File: config.mk
export PLATFORM = ihp-sg13g2
export DESIGN_NAME = rca2_accum
export DESIGN_NICKNAME = d
export VERILOG_FILES = /design/src/rtl/rca2_accum.sv
export SDC_FILE = /design/constraint.sdc
export NUM_CORES = 1
export LEC_CHECK = 0
export BUFFER_PORTS_ARGS = -buffer_cell sg13g2_buf_2
export CORE_AREA = 22 22 96 99
export CTS_BUF_LIST = sg13g2_buf_4
export CTS_CLUSTER_SIZE = 8
export DETAILED_ROUTE_END_ITERATION = 8
export DIE_AREA = 0 0 118 121
export HOLD_SLACK_MARGIN = 0.02
export PLACE_DENSITY_LB_ADDON = 0.3
export SLEW_MARGIN = 20
export SYNTH_ARGS = -nofsm -noshare
export SYNTH_HDL_FRONTEND = slang
export SYNTH_SLANG_ARGS = --single-unit
File: constraint.sdc
create_clock -name clk -period 1.1 [get_ports clk]
set_input_delay 0.165 -clock clk [delete_from_list [all_inputs] [get_ports clk]]
set_output_delay 0.165 -clock clk [all_outputs]
set_load 0.01 [all_outputs]
File: src/rtl/rca2_accum.sv
// Packet accumulator: sums per-beat 2-bit operand pairs (via a 2-bit ripple-carry
// adder) over up to 16 beats and presents total, beat count and carry flag.
module rca2_accum #(
  parameter int ACC_W = 8
) (
  input  logic             clk,
  input  logic             rst_n,
  input  logic             in_valid,
  output logic             in_ready,
  input  logic [1:0]       a,
  input  logic [1:0]       b,
  input  logic             last,
  output logic             out_valid,
  input  logic             out_ready,
  output logic [ACC_W-1:0] sum,
  output logic [4:0]       count,
  output logic             ovf
);

  typedef enum logic [1:0] {
    S_IDLE = 2'd0,
    S_ACC  = 2'd1,
    S_DONE = 2'd2
  } state_t;

  state_t           state_q, state_d;
  logic [ACC_W-1:0] acc_q, acc_d;
  logic [4:0]       cnt_q, cnt_d;
  logic             ovf_q, ovf_d;

  logic [2:0]       pair_s;
  logic [ACC_W:0]   add_s;
  logic             term_s;

  rca2 u_rca2 (
    .a   (a),
    .b   (b),
    .cin (1'b0),
    .out (pair_s)
  );

  assign add_s  = {1'b0, acc_q} + {{(ACC_W-2){1'b0}}, pair_s};
  // The 16th beat closes the packet even without last.
  assign term_s = last | (cnt_q == 5'd15);

  // Next-state and datapath update; a/b/last only matter on an accepted beat.
  always_comb begin
    state_d = state_q;
    acc_d   = acc_q;
    cnt_d   = cnt_q;
    ovf_d   = ovf_q;
    case (state_q)
      S_IDLE, S_ACC: begin
        if (in_valid) begin
          acc_d   = add_s[ACC_W-1:0];
          cnt_d   = cnt_q + 5'd1;
          ovf_d   = ovf_q | add_s[ACC_W];
          state_d = term_s ? S_DONE : S_ACC;
        end else begin
          state_d = state_q;
        end
      end
      S_DONE: begin
        if (out_ready) begin
          acc_d   = '0;
          cnt_d   = 5'd0;
          ovf_d   = 1'b0;
          state_d = S_IDLE;
        end else begin
          state_d = S_DONE;
        end
      end
      default: begin
        acc_d   = '0;
        cnt_d   = 5'd0;
        ovf_d   = 1'b0;
        state_d = S_IDLE;
      end
    endcase
  end

  // State registers with synchronous active-low reset.
  always_ff @(posedge clk) begin
    if (!rst_n) begin
      state_q <= S_IDLE;
      acc_q   <= '0;
      cnt_q   <= 5'd0;
      ovf_q   <= 1'b0;
    end else begin
      state_q <= state_d;
      acc_q   <= acc_d;
      cnt_q   <= cnt_d;
      ovf_q   <= ovf_d;
    end
  end

  // Handshakes are forced low for as long as reset is held.
  assign in_ready  = rst_n & (state_q != S_DONE);
  assign out_valid = rst_n & (state_q == S_DONE);
  assign sum       = acc_q;
  assign count     = cnt_q;
  assign ovf       = ovf_q;

endmodule

// Two-bit ripple-carry adder; out[2] is the carry-out.
module rca2 (
  input  logic [1:0] a,
  input  logic [1:0] b,
  input  logic       cin,
  output logic [2:0] out
);

  logic c1_s;

  assign out[0] = a[0] ^ b[0] ^ cin;
  assign c1_s   = (a[0] & b[0]) | (cin & (a[0] ^ b[0]));
  assign out[1] = a[1] ^ b[1] ^ c1_s;
  assign out[2] = (a[1] & b[1]) | (c1_s & (a[1] ^ b[1]));

endmodule
==> results of run 1 <==
## per-stage QoR
| step | setup slack, ns | instances |
|---|---|---|
| 6_report | 0.0453 | 180 |
| 3_3_place_gp | -0.0698 | 170 |
| 3_5_place_dp | -0.107 | 170 |
| 4_1_cts | 0.0163 | 175 |
| 5_1_grt | -0.0381 | 180 |
| 2_1_floorplan | 0.0409 | 139 |
## power groups by stage
stage	Clock, uW	Sequential, uW	Combinational [uW]
3_5_place_dp	0	846	194
2_1_floorplan	0	847	124
5_1_grt	336	842	232
3_3_place_gp	0	845	186
6_report	300	840	206
4_1_cts	314	839	196
## critical path, stage by stage, from the launching register on
cell	delay, ns
dfrbpq_2	0.20
o21ai_1	0.07
o21ai_1	0.15
a21o_2	0.15
a21o_2	0.15
buf_1	0.09
nand3_1	0.08
o21ai_1	0.05
## cell usage after synthesis (all sizes together)
library cell,count,area share (%)
inv,8,2.3
xnor2,3,2.3
xor2,6,4.7
a22oi,4,2.3
and3,2,1.4
tiehi,1,0.39
nor2,11,4.3
or2,1,0.49
nand4,6,3.5
o21ai,13,6.4
nand2,8,3.3
buf,6,6.1
dfrbpq,16,42
and2,5,2.4
nand2b,1,0.49
nand3,10,4.9
a21oi,13,6.6
nand3b,1,0.68
a21o,3,2.2
nor3,6,2.9
## cells in the final DEF, fill, tap and decap left out, types with 3 or more instances in the layout
cell type	instances
buf_2	24
tiehi	16
buf_4	5
nand4_1	6
nor2_1	11
xnor2_1	3
a21oi_1	11
nand2_1	7
a22oi_1	4
inv_1	8
nor3_1	6
buf_1	17
xor2_1	6
dfrbpq_1	14
o21ai_1	13
and2_1	5
nand3_1	10
## final cells by class
class | count | share of cell area (%)
clock buffers | 5 | 3.15
inverters | 8 | 1.89
multi-input cells | 93 | 39.8
flip-flops and latches | 16 | 34.2
tie cells | 16 | 5.05
repair buffers | 42 | 15.9
## flip-flops by register name, indices dropped and copies added, names as in the netlist
signal	cells
count	5
ovf	1
state_q	2
sum	8
## metal layers
layer   up-vias  track usage [%]
Metal4        0           0.0348
Metal5        -                0
Metal1      543                -
Metal2      410             11.9
Metal3       13             5.57
## cell families after synthesis
kind of cell	Yosys count	synth area share [%]
and+or+nand+nor	51	24.4
AOI/OAI and AO/OA	33	17.5
DFF	16	42.2
buffers and inverters	14	8.41
xor gates and xnor gates	9	7.04
other	1	0.391
## how the worst min path moves through the flow
stage | startpoint | end | slack, ns | cells past startpoint
2_1_floorplan | state_q[1]$_SDFFE_PN0P_ | state_q[0]$_SDFFE_PN0P_ | 0.28 | 1
3_3_place_gp | ovf$_SDFFE_PN0P_ | ovf$_SDFFE_PN0P_ | 0.29 | 2
3_5_place_dp | ovf$_SDFFE_PN0P_ | ovf$_SDFFE_PN0P_ | 0.30 | 2
4_1_cts | rst_n | count[0]$_SDFFE_PN0P_ | 0.18 | 3
5_1_grt | rst_n | count[0]$_SDFFE_PN0P_ | 0.18 | 3
6_report | rst_n | count[0]$_SDFFE_PN0P_ | 0.18 | 3
## repair_timing
item                                    4_1_cts  5_1_grt
pin swaps                                     2        9
endpoints found under the setup margin        4        7
setup buffers                                 0        5
resized for setup                             2        2
==> summary.md, run 1 <==
The logs give 0 for the number of antenna violations at the first check in global routing and 2180 um2 for the total placed instance area. Counting I/O delays and the setup requirement, the final critical path takes 1.05 ns. The run gives 787 um2 as the area taken by flip-flops and latches. The synthesized cell area is 1860 um2, and the total core area is 5590 um2. For the number of hold-slack violations in the final timing report, the log shows 0. Across the placement rows, the number of tap cells is 0. Headroom to the max-slew limit came out at 91.2%.

The instance count of the mapped netlist came out at 124. Summing internal, switching and leakage power gives 1350 uW. The first global-routing pass estimated 6390 um of wire.

Summed over all layers, the routed wires come to 4010 um. The path class of the tightest hold or removal check is in2reg. The achievable frequency was 948 MHz; the length in cells of the worst reg-to-reg path was 7.

Summed over all nets, wire length on Metal4 after detailed routing comes to 49 um. The detail route stage leaves a number of antenna-violating nets equal to 0. For this design the total switching power over the nets is 271 uW. The final count of pins violating max slew was 0; the number of maximum-capacitance violations was 0. The number of hold buffers added after CTS came out at 0. For flop-to-flop paths, the worst setup slack is 0.05 ns. The number of DRC violations after detailed routing was 0; the number of top-level design ports was 25. For this block, wires on Metal2 add up to 2360 um.

Detail-routed via count per cell: 5.37. The clock tree synthesis step divided the H-tree into 2 levels. Area occupied by multi-input gates: 916 um2. Setup repair after global routing could not meet its margin everywhere. For the final routed database, the setup TNS stands at 0 ns.

For this configuration, the core starts out at a cell density of 33.2%. The count of buffers added on input and output ports is 24. The tools report the post-synthesis sequential area ratio as 42.2%.

The startpoint identified for the worst register-to-register timing path is sum[1]$_SDFFE_PN0P_. The critical path start-end classification was reg2reg. Clock-pin slew was measured on the worst setup and hold paths at 0.04 ns. After filler insertion, the fill cell instance count of the layout stands at 394.

The tree is rooted in a buf_4. In the final layout, the share of cells above drive strength 1 is 20.6%. Registers are responsible for 62.4% of the overall power.

The critical path data required time came out at 1.16 ns. For the pin with the worst max-slew slack, the measured transition is 0.221 ns. The tools report the static power due to leakage as 0.207 uW. The run finished with clean final reports. The first detailed-routing pass ran for 4 iterations. In this run the worst path has a maximum fanout of 7. The floorplan step defined a die boundary enclosing 14300 um2.

The routed design uses 1610 um of Metal3 wire. Dividing total power by cell area gives a power density of 585 nW/um2. The part of the total power dissipated in combinational logic came out at 15.3%.

No sink is reached through more buffers than the 2 on the longest clock path. The clock tree skew after final layout came out at 0.00343 ns. Across every metal layer, demand over resource in global routing totals 4.15%. The run gives 0 as the number of antenna repair diodes. The total clock buffers created by CTS was 5.

The maximum VDD drop was 6430 uV. The average instance in the mapped netlist occupies 15.0 um2. The worst setup path is launched from a flop.

The core utilization of the finished layout came out at 41.2%. On the final layout, the worst hold slack is 0.184 ns. The post-synthesis to final-layout area growth came out at 23.9%. At the end of routability-driven placement, the weighted congestion stood at 0.520. The capturing element type of the critical path is a flop. Setup violations remaining at the end of the flow were counted as 0. Internal power comes to 1080 uW. The logs give 0 for the max-fanout violation count and 0 for the leftover overflow at the end of global routing. The clock drives 16 sinks. For the total via count after detailed routing, the log shows 966. The worst path uses 95.9% of the clock period. The tools report the count of different cell masters after synthesis as 26. At the later pin of the worst-skew pair, clock insertion delay measures 0.18 ns.

The clock network accounts for 22.3% of the total power. After routing the design area is 2300 um2. TritonCTS built the clock tree. The post-DP HPWL was 3230 um. The start point of the critical path was sum[1]$_SDFFE_PN0P_. The final net count was 191; the post-synthesis register bit count was 16. From bottom edge to top edge, the die measures 121 um. The switching fraction of total power was 20.1%; the largest net degree at the start of global routing was 9.

Data arrives at the worst endpoint at 1.11 ns. The destination of the critical timing path was sum[4]$_SDFFE_PN0P_. The horizontal die dimension is 118 um. The number of warning messages in the yosys log is 1. The run gives 20 as the row count. The highest layer touched by signal routing is Metal4. The via count of the first global-routing pass is 985, and the mean routed wirelength per cell is 22.3 um. The endpoint identified for the worst register-to-register timing path is sum[4]$_SDFFE_PN0P_. In this run, the number of DRC markers left after iteration 0 of detailed routing was 64.
Power figures use the tool's default switching activity.
==> run 2, diff against run 1 <==
- CORE_AREA: 22 22 96 99 -> 18 18 92 95
- DIE_AREA: 0 0 118 121 -> 0 0 110 113
==> run 2 against run 1 <==
Sequential cell count is the same. Total power shrank 0.72%. Final area shrank 0.63%. Critical endpoint is now sum[6]$_SDFFE_PN0P_. Largest cell class unchanged. First-iteration DRC count grew 27%. Highest routed layer unchanged.
==> summary.md, run 2 (synthesis gave the netlist of run 1 again) <==
The final clock period utilization by the worst path works out to 93.8%. Across the run, the number of max-cap violations was 0. The critical path start-end classification was reg2reg.

For this run, the detailed router's first-pass iteration total came to 4. The count of port buffers added during placement is 24, and the worst endpoint data arrival time is 1.09 ns. Dominant delay contributor by cell family on the critical path: compound AO/OA/AOI/OAI gates.

The library cell used most frequently in the layout, excluding fill and tap cells, is buf_2. The power per unit of standard cell area is 585 nW/um2, and the slew at the pin closest to its max-slew limit is 0.177 ns. In this run, post-CTS hold repair placed 0 buffers. For the final count of pins violating max slew, the log shows 0. VDD sags by at most 3290 uV.

For the number of hold-slack violations in the final timing report, the log shows 0. The floorplan step defined a die boundary enclosing 12400 um2. The final setup violation count is 0.

After floorplanning, the core was divided into 20 placement rows. The clock tree skew after final layout came out at 0.00502 ns. The insertion delay of the later-clocked pin in the worst-skew pair came out at 0.19 ns. The leftover overflow at the end of global routing was 0; the critical path data required time was 1.16 ns.

The capturing element type of the critical path was a flop. The worst setup path is launched from a flop. The first global-routing pass estimated 5850 um of wire. The startpoint identified for the worst hold timing path is rst_n. The root buffer cell is buf_4. In this run the remaining antenna-violating nets after routing total 0. Measured against its own limit, the worst slew margin works out to 92.9%. The number of buffers and inverters on the critical path works out to 1.

The post-route non-filler standard cell count came out at 180. The via count of the first global-routing pass came out at 995. For this configuration, the core starts out at a cell density of 33.4%. The H-tree was split into 2 levels. Entering global routing, the biggest net connects 9 pins. The flow inserted 0 tap cells.

The worst register-to-register path ends at sum[6]$_SDFFE_PN0P_. Type of the worst min-delay path: in2reg. The logs give 2930 um for the post-DP HPWL and 0 for the number of antenna repair diodes. Based on the critical path, the design can be clocked at up to 969 MHz. The cell count along the critical path was 7. The length in cells of the worst reg-to-reg path was 7; the global routing usage summed across all routing layers was 4.39%.

In this design, the stage delay of the slowest critical-path cell is 0.20 ns. The flip-flop count of the largest register after layout is 8. TritonCTS built the clock tree.

Clock-pin slew was measured on the worst setup and hold paths at 0.04 ns. The maximum buffer depth of the clock tree is 2, and the total via count after detailed routing is 998. Total clock buffers created by CTS: 5.

The final net count was 191; the final worst hold slack was 0.174 ns. Adding up every negative setup slack in the final design gives 0 ns. The number of clock sinks seen by CTS is 16. The worst-path cell with the longest stage delay was dfrbpq_2. The static power due to leakage came out at 0.208 uW.

After detailed routing, the average wire length per cell comes to 20.1 um. In this run the worst path has a maximum fanout of 7. The startpoint identified for the worst register-to-register timing path is sum[1]$_SDFFE_PN0P_. The die height was 113 um; the horizontal die dimension was 110 um. In the layout the commonest cells are buf_2 (24), buf_1 (18), tiehi (16).

The worst hold path passes through 3 cells. The cell that appears most often on the critical path is o21ai_1. The worst hold path terminates at count[0]$_SDFFE_PN0P_. The max-fanout violation count is 0, and the weighted congestion reported at the end of routability-driven placement is 0.531. The run finished with clean final reports. The first routing iteration left 81 violations. Detail-routed via count per cell: 5.54. The total core area is 5550 um2, and the instance count after placement with tap cells included is 172. The smallest clock period supported by the final layout is computed as 1.03 ns. The total wirelength of the detailed-routed design was 3620 um; the post-synthesis to final-layout area growth was 23.2%. During I/O placement, the number of pins put on the boundary was 25. The share of post-route cells with drive strength above 1 was 20.6%; the number of antenna violations at the first check in global routing was 0.

The slack of the worst reg-to-reg path is 0.07 ns, and the number of DRC violations after detailed routing is 0. Walking the worst path, the cells encountered are o21ai_1 > o21ai_1 > a21o_2 > a21o_2 > buf_1 > nand3_1 > o21ai_1.
==> run 2: changes by cell type in the layout (fill, tap and decap cells not counted) <==
cell | previous run | this run
buf_1 | 17 | 18
buf_8 | 1 | 0
inv_1 | 8 | 7
inv_2 | 0 | 1
==> run 2: worst max path at each step <==
| stage | startpoint | end | slack [ns] |
|---|---|---|---|
| CTS | sum[1]$_SDFFE_PN0P_ | ovf$_SDFFE_PN0P_ | 0.04 |
| floorplan | b[0] | ovf$_SDFFE_PN0P_ | 0.04 |
| global placement | b[0] | ovf$_SDFFE_PN0P_ | -0.04 |
| finish | sum[1]$_SDFFE_PN0P_ | sum[6]$_SDFFE_PN0P_ | 0.07 |
| global route | sum[1]$_SDFFE_PN0P_ | ovf$_SDFFE_PN0P_ | -0.002 |
| detailed placement | b[0] | ovf$_SDFFE_PN0P_ | -0.07 |
==> run 2: worst register-to-register path, stage delays in order, from the launching register on <==
cell	delay [ns]
dfrbpq_2	0.20
o21ai_1	0.06
o21ai_1	0.15
a21o_2	0.16
a21o_2	0.15
buf_1	0.09
nand3_1	0.07
o21ai_1	0.04
==> run 2: where the power goes <==
| group | total [uW] | switching [uW] | internal [uW] |
|---|---|---|---|
| Clock | 303 | 136 | 166 |
| Combinational | 193 | 111 | 81.9 |
| Sequential | 840 | 19.1 | 821 |
==> run 2: layout make-up <==
cell class / instances / area (um2)
clock buffer: 5 / 72.6
fill: 379 / 3270
inverter: 8 / 45.4
multi-input combinational: 93 / 916
sequential: 16 / 787
tie: 16 / 116
timing repair buffer: 42 / 348
==> run 2: metrics by stage <==
step	setup WS (ns)	total power, uW	instance area [um2]	util, %
2_1_floorplan	0.0409	971	1970	-
3_3_place_gp	-0.0449	1020	2180	39.2
3_5_place_dp	-0.0677	1030	2180	39.2
4_1_cts	0.0444	1340	2250	40.6
5_1_grt	-0.00227	1400	2290	41.2
6_report	0.0681	1340	2290	41.2
==> run 2: metal layers <==
layer   routed length, um  vias to the layer above  GRT usage (%)  part of all wire (%)
Metal3               1630                       22           7.11                    45
Metal1                  -                      541              -                     -
Metal4                104                        0              0                   2.9
Metal5                  0                        -              0                     0
Metal2               1890                      435           11.0                    52
==> run 2: repair_timing <==
| action | in CTS | in global routing |
|---|---|---|
| pin swaps | 0 | 6 |
| setup endpoints to repair | 1 | 6 |
| setup buffers | 0 | 3 |
| gates resized for setup | 1 | 4 |
==> run 3, diff against run 2 <==
- clock period: 1.1 -> 0.89 ns (I/O delays scaled with it)
==> run 3 against run 2 <==
The flow now finishes with violations (setup timing). Clock-buffer cell count stayed put. First-iteration DRC count is 19% higher. Non-clock buffer count is 19 higher. Clock skew is 0.0012 ns higher. Sequential share of layout area is 3.0 points lower. Sequential cell count stayed put. Wire length is 5.4% higher. Global-route usage is 0.15 points higher. Combinational power is 53% higher. Total power is 28% higher. Fmax is 1.0% higher. Hold slack worse by 0.034 ns. Largest cell class unchanged.
==> summary.md, run 3 (synthesis gave the netlist of run 1 again) <==
The run finished, with violations left. The checks that failed: setup timing. The number of nets still failing antenna checks after routing is 0. The clock drives 16 sinks. The run gives 0 as the number of maximum-capacitance violations.

For the final database, setup skew stands at 0.00622 ns. The first detailed-routing pass took 4 iterations. The first routing iteration left 96 violations. The final setup TNS was -0.764 ns. Cell internal power was estimated by the tool at 1370 uW. The post-DP HPWL is 2980 um. Power spread over the standard cell area amounts to 680 nW/um2. STA classifies the critical path startpoint as a flop. The mean routed wirelength per cell was 19.0 um; the count of filler cells inserted in the layout was 360.

In this run switching power makes up 20.2% of total power. The number of antenna diodes in the final layout is 0. Largest net degree at the start of global routing: 9.

In the layout the commonest cells are buf_1 (32), buf_2 (26), tiehi (16). Input and output buffers added on the ports amount to 24. The final clock period utilization by the worst path works out to 115%. For this run, design rule violations remaining after detail routing come to 0.

Of the cells placed in the final design, the portion with a size suffix greater than 1 is 25.9%. The number of antenna violations at the first check in global routing was 0. The slew at the pin closest to its max-slew limit is 0.177 ns. For the leftover overflow at the end of global routing, the log shows 0. Walking the worst path, the cells encountered are o21ai_1 > o21ai_1 > a21o_2 > a21o_2 > nand4_1 > a21oi_1.

In this run the cell area measured after placement is 2300 um2. The horizontal die dimension works out to 110 um. For this design the total switching power over the nets is 347 uW. The share of total power dissipated in combinational logic is 17.3%.

Leaving out fill and tap cells, the most frequent cell in the layout is buf_1. Of all nets on the critical path, the largest fanout is 7. The clock tree synthesis step divided the H-tree into 2 levels. The tools report the max-fanout violation count as 0.

CTS placed an instance of buf_4 at the clock tree root. The logs give 0 for the final count of pins violating max slew and 0.18 ns for the insertion delay of the later-clocked pin in the worst-skew pair. The worst register-to-register path has a depth of 6. Power comes to 1710 uW.

The floorplan step defined a die boundary enclosing 12400 um2. For the worst setup slack after layout, the log shows -0.131 ns. The tools report the total wirelength of the detailed-routed design as 3820 um.

Dividing the detail-routed via count by the number of cells gives 5.30. Once the floorplan was initialized, standard cells occupied 33.4% of the core. The worst-case IR drop observed on VDD is 6130 uV. The run gives 5 as the total clock buffers created by CTS. The tightest hold path in the finished design has a slack of 0.140 ns. The final critical path time including I/O delays and setup was 1.02 ns; the critical path data required time was 0.94 ns. The run gives 0 as the number of hold-slack violations in the final timing report. Setup repair after global routing could not meet its margin everywhere. The die is 113 um tall. In this run, the clock network consumes 22.5% of the power. In this run the tightest slew margin relative to its limit is 92.9%. The register with the most flip-flops in the layout has 8 of them.

For this run, the slowest stage of the critical path takes 0.20 ns. Timing would allow up to 979 MHz. At the end of the flow, the number of nets in the layout was 210.

The min-delay analysis places its worst path in the category in2reg. The number of stages on the worst hold path is 3, and the cell count along the critical path is 6. The total core area is 5550 um2.

The critical path start-end classification is reg2reg. Global routing used 4.54% of the available tracks across all layers. The worst setup path is captured at a flop. The total non-filler cell area in the finished layout was 2520 um2. For the global-route wire length before repair, the log shows 6290 um. Relative to the synthesized area, the layout overhead comes to 35.7%. The via count of the first global-routing pass came out at 1074. On the critical path the largest part of the delay comes from compound AO/OA/AOI/OAI gates. The worst-path cell with the longest stage delay was dfrbpq_2. After clock tree synthesis, the clock-pin slew on the worst setup and hold paths is 0.04 ns. Setup violations remaining at the end of the flow were counted as 8. The tools report the weighted congestion reported at the end of routability-driven placement as 0.529.

Worst endpoint data arrival time: 1.07 ns. The number of buffers and inverters on the critical path works out to 0. Summed over all cells, the static leakage comes to 0.198 uW. TritonCTS built the clock tree. 25 I/O pins were placed.

The total via count after detailed routing came out at 1066. The design received a total of 0 well taps at floorplan. The sequential cell fraction of total power is 60.2%. The floorplan has 20 rows. For the maximum buffer depth of the clock tree, the log shows 2.
-- run 3: worst min-delay path, stage by stage --
cell     delay, ns
buf_2         0.09
o21ai_1       0.04
a21oi_1       0.03
-- run 3: final timing paths --
check                       from               endpoint  slack [ns]
max          sum[1]$_SDFFE_PN0P_       ovf$_SDFFE_PN0P_       -0.13
min                        rst_n  count[0]$_SDFFE_PN0P_        0.14
max reg2reg  sum[1]$_SDFFE_PN0P_       ovf$_SDFFE_PN0P_       -0.13
min reg2reg     ovf$_SDFFE_PN0P_       ovf$_SDFFE_PN0P_        0.30
-- run 3: metrics by stage --
stage / utilization, % / setup slack, ns / instances
final: 45.4 / -0.131 / 201
after global routing: 45.4 / -0.244 / 201
after CTS: 44.1 / -0.121 / 197
after detailed placement: 41.4 / -0.270 / 185
after global placement: 41.4 / -0.211 / 185
after floorplan: - / -0.117 / 139
-- run 3: cell type report --
type	instances	area, um2	share of cell area (%)
multi-input cells	93	942	37.4
flip-flops and latches	16	793	31.5
repair buffers	61	539	21.4
tie cells	16	116	4.61
clock buffers	5	72.6	2.88
inverters	8	45.4	1.80
clock inverters	2	10.9	0.432
-- run 3: power by group through the flow --
stage                     registers, uW  clock network (uW)  logic (uW)
after floorplan                    1050                   0         163
after global placement             1040                   0         250
after detailed placement           1040                   0         257
after CTS                          1030                 406         279
after global routing               1030                 432         332
final                              1030                 386         296
-- run 3: repair_timing --
| action | 4_1_cts | 5_1_grt |
|---|---|---|
| hold buffers | 0 | 0 |
| pin swaps | 7 | 10 |
| resized for setup | 6 | 10 |
| setup buffers | 5 | 4 |
| endpoints found under the setup margin | 10 | 16 |
-- run 3: per-layer routing --
metal	global-route usage, %	routed length (um)	vias up
Metal2	11.5	1960	451
Metal5	0	5	-
Metal4	0	117	2
Metal1	-	-	584
Metal3	7.28	1740	29
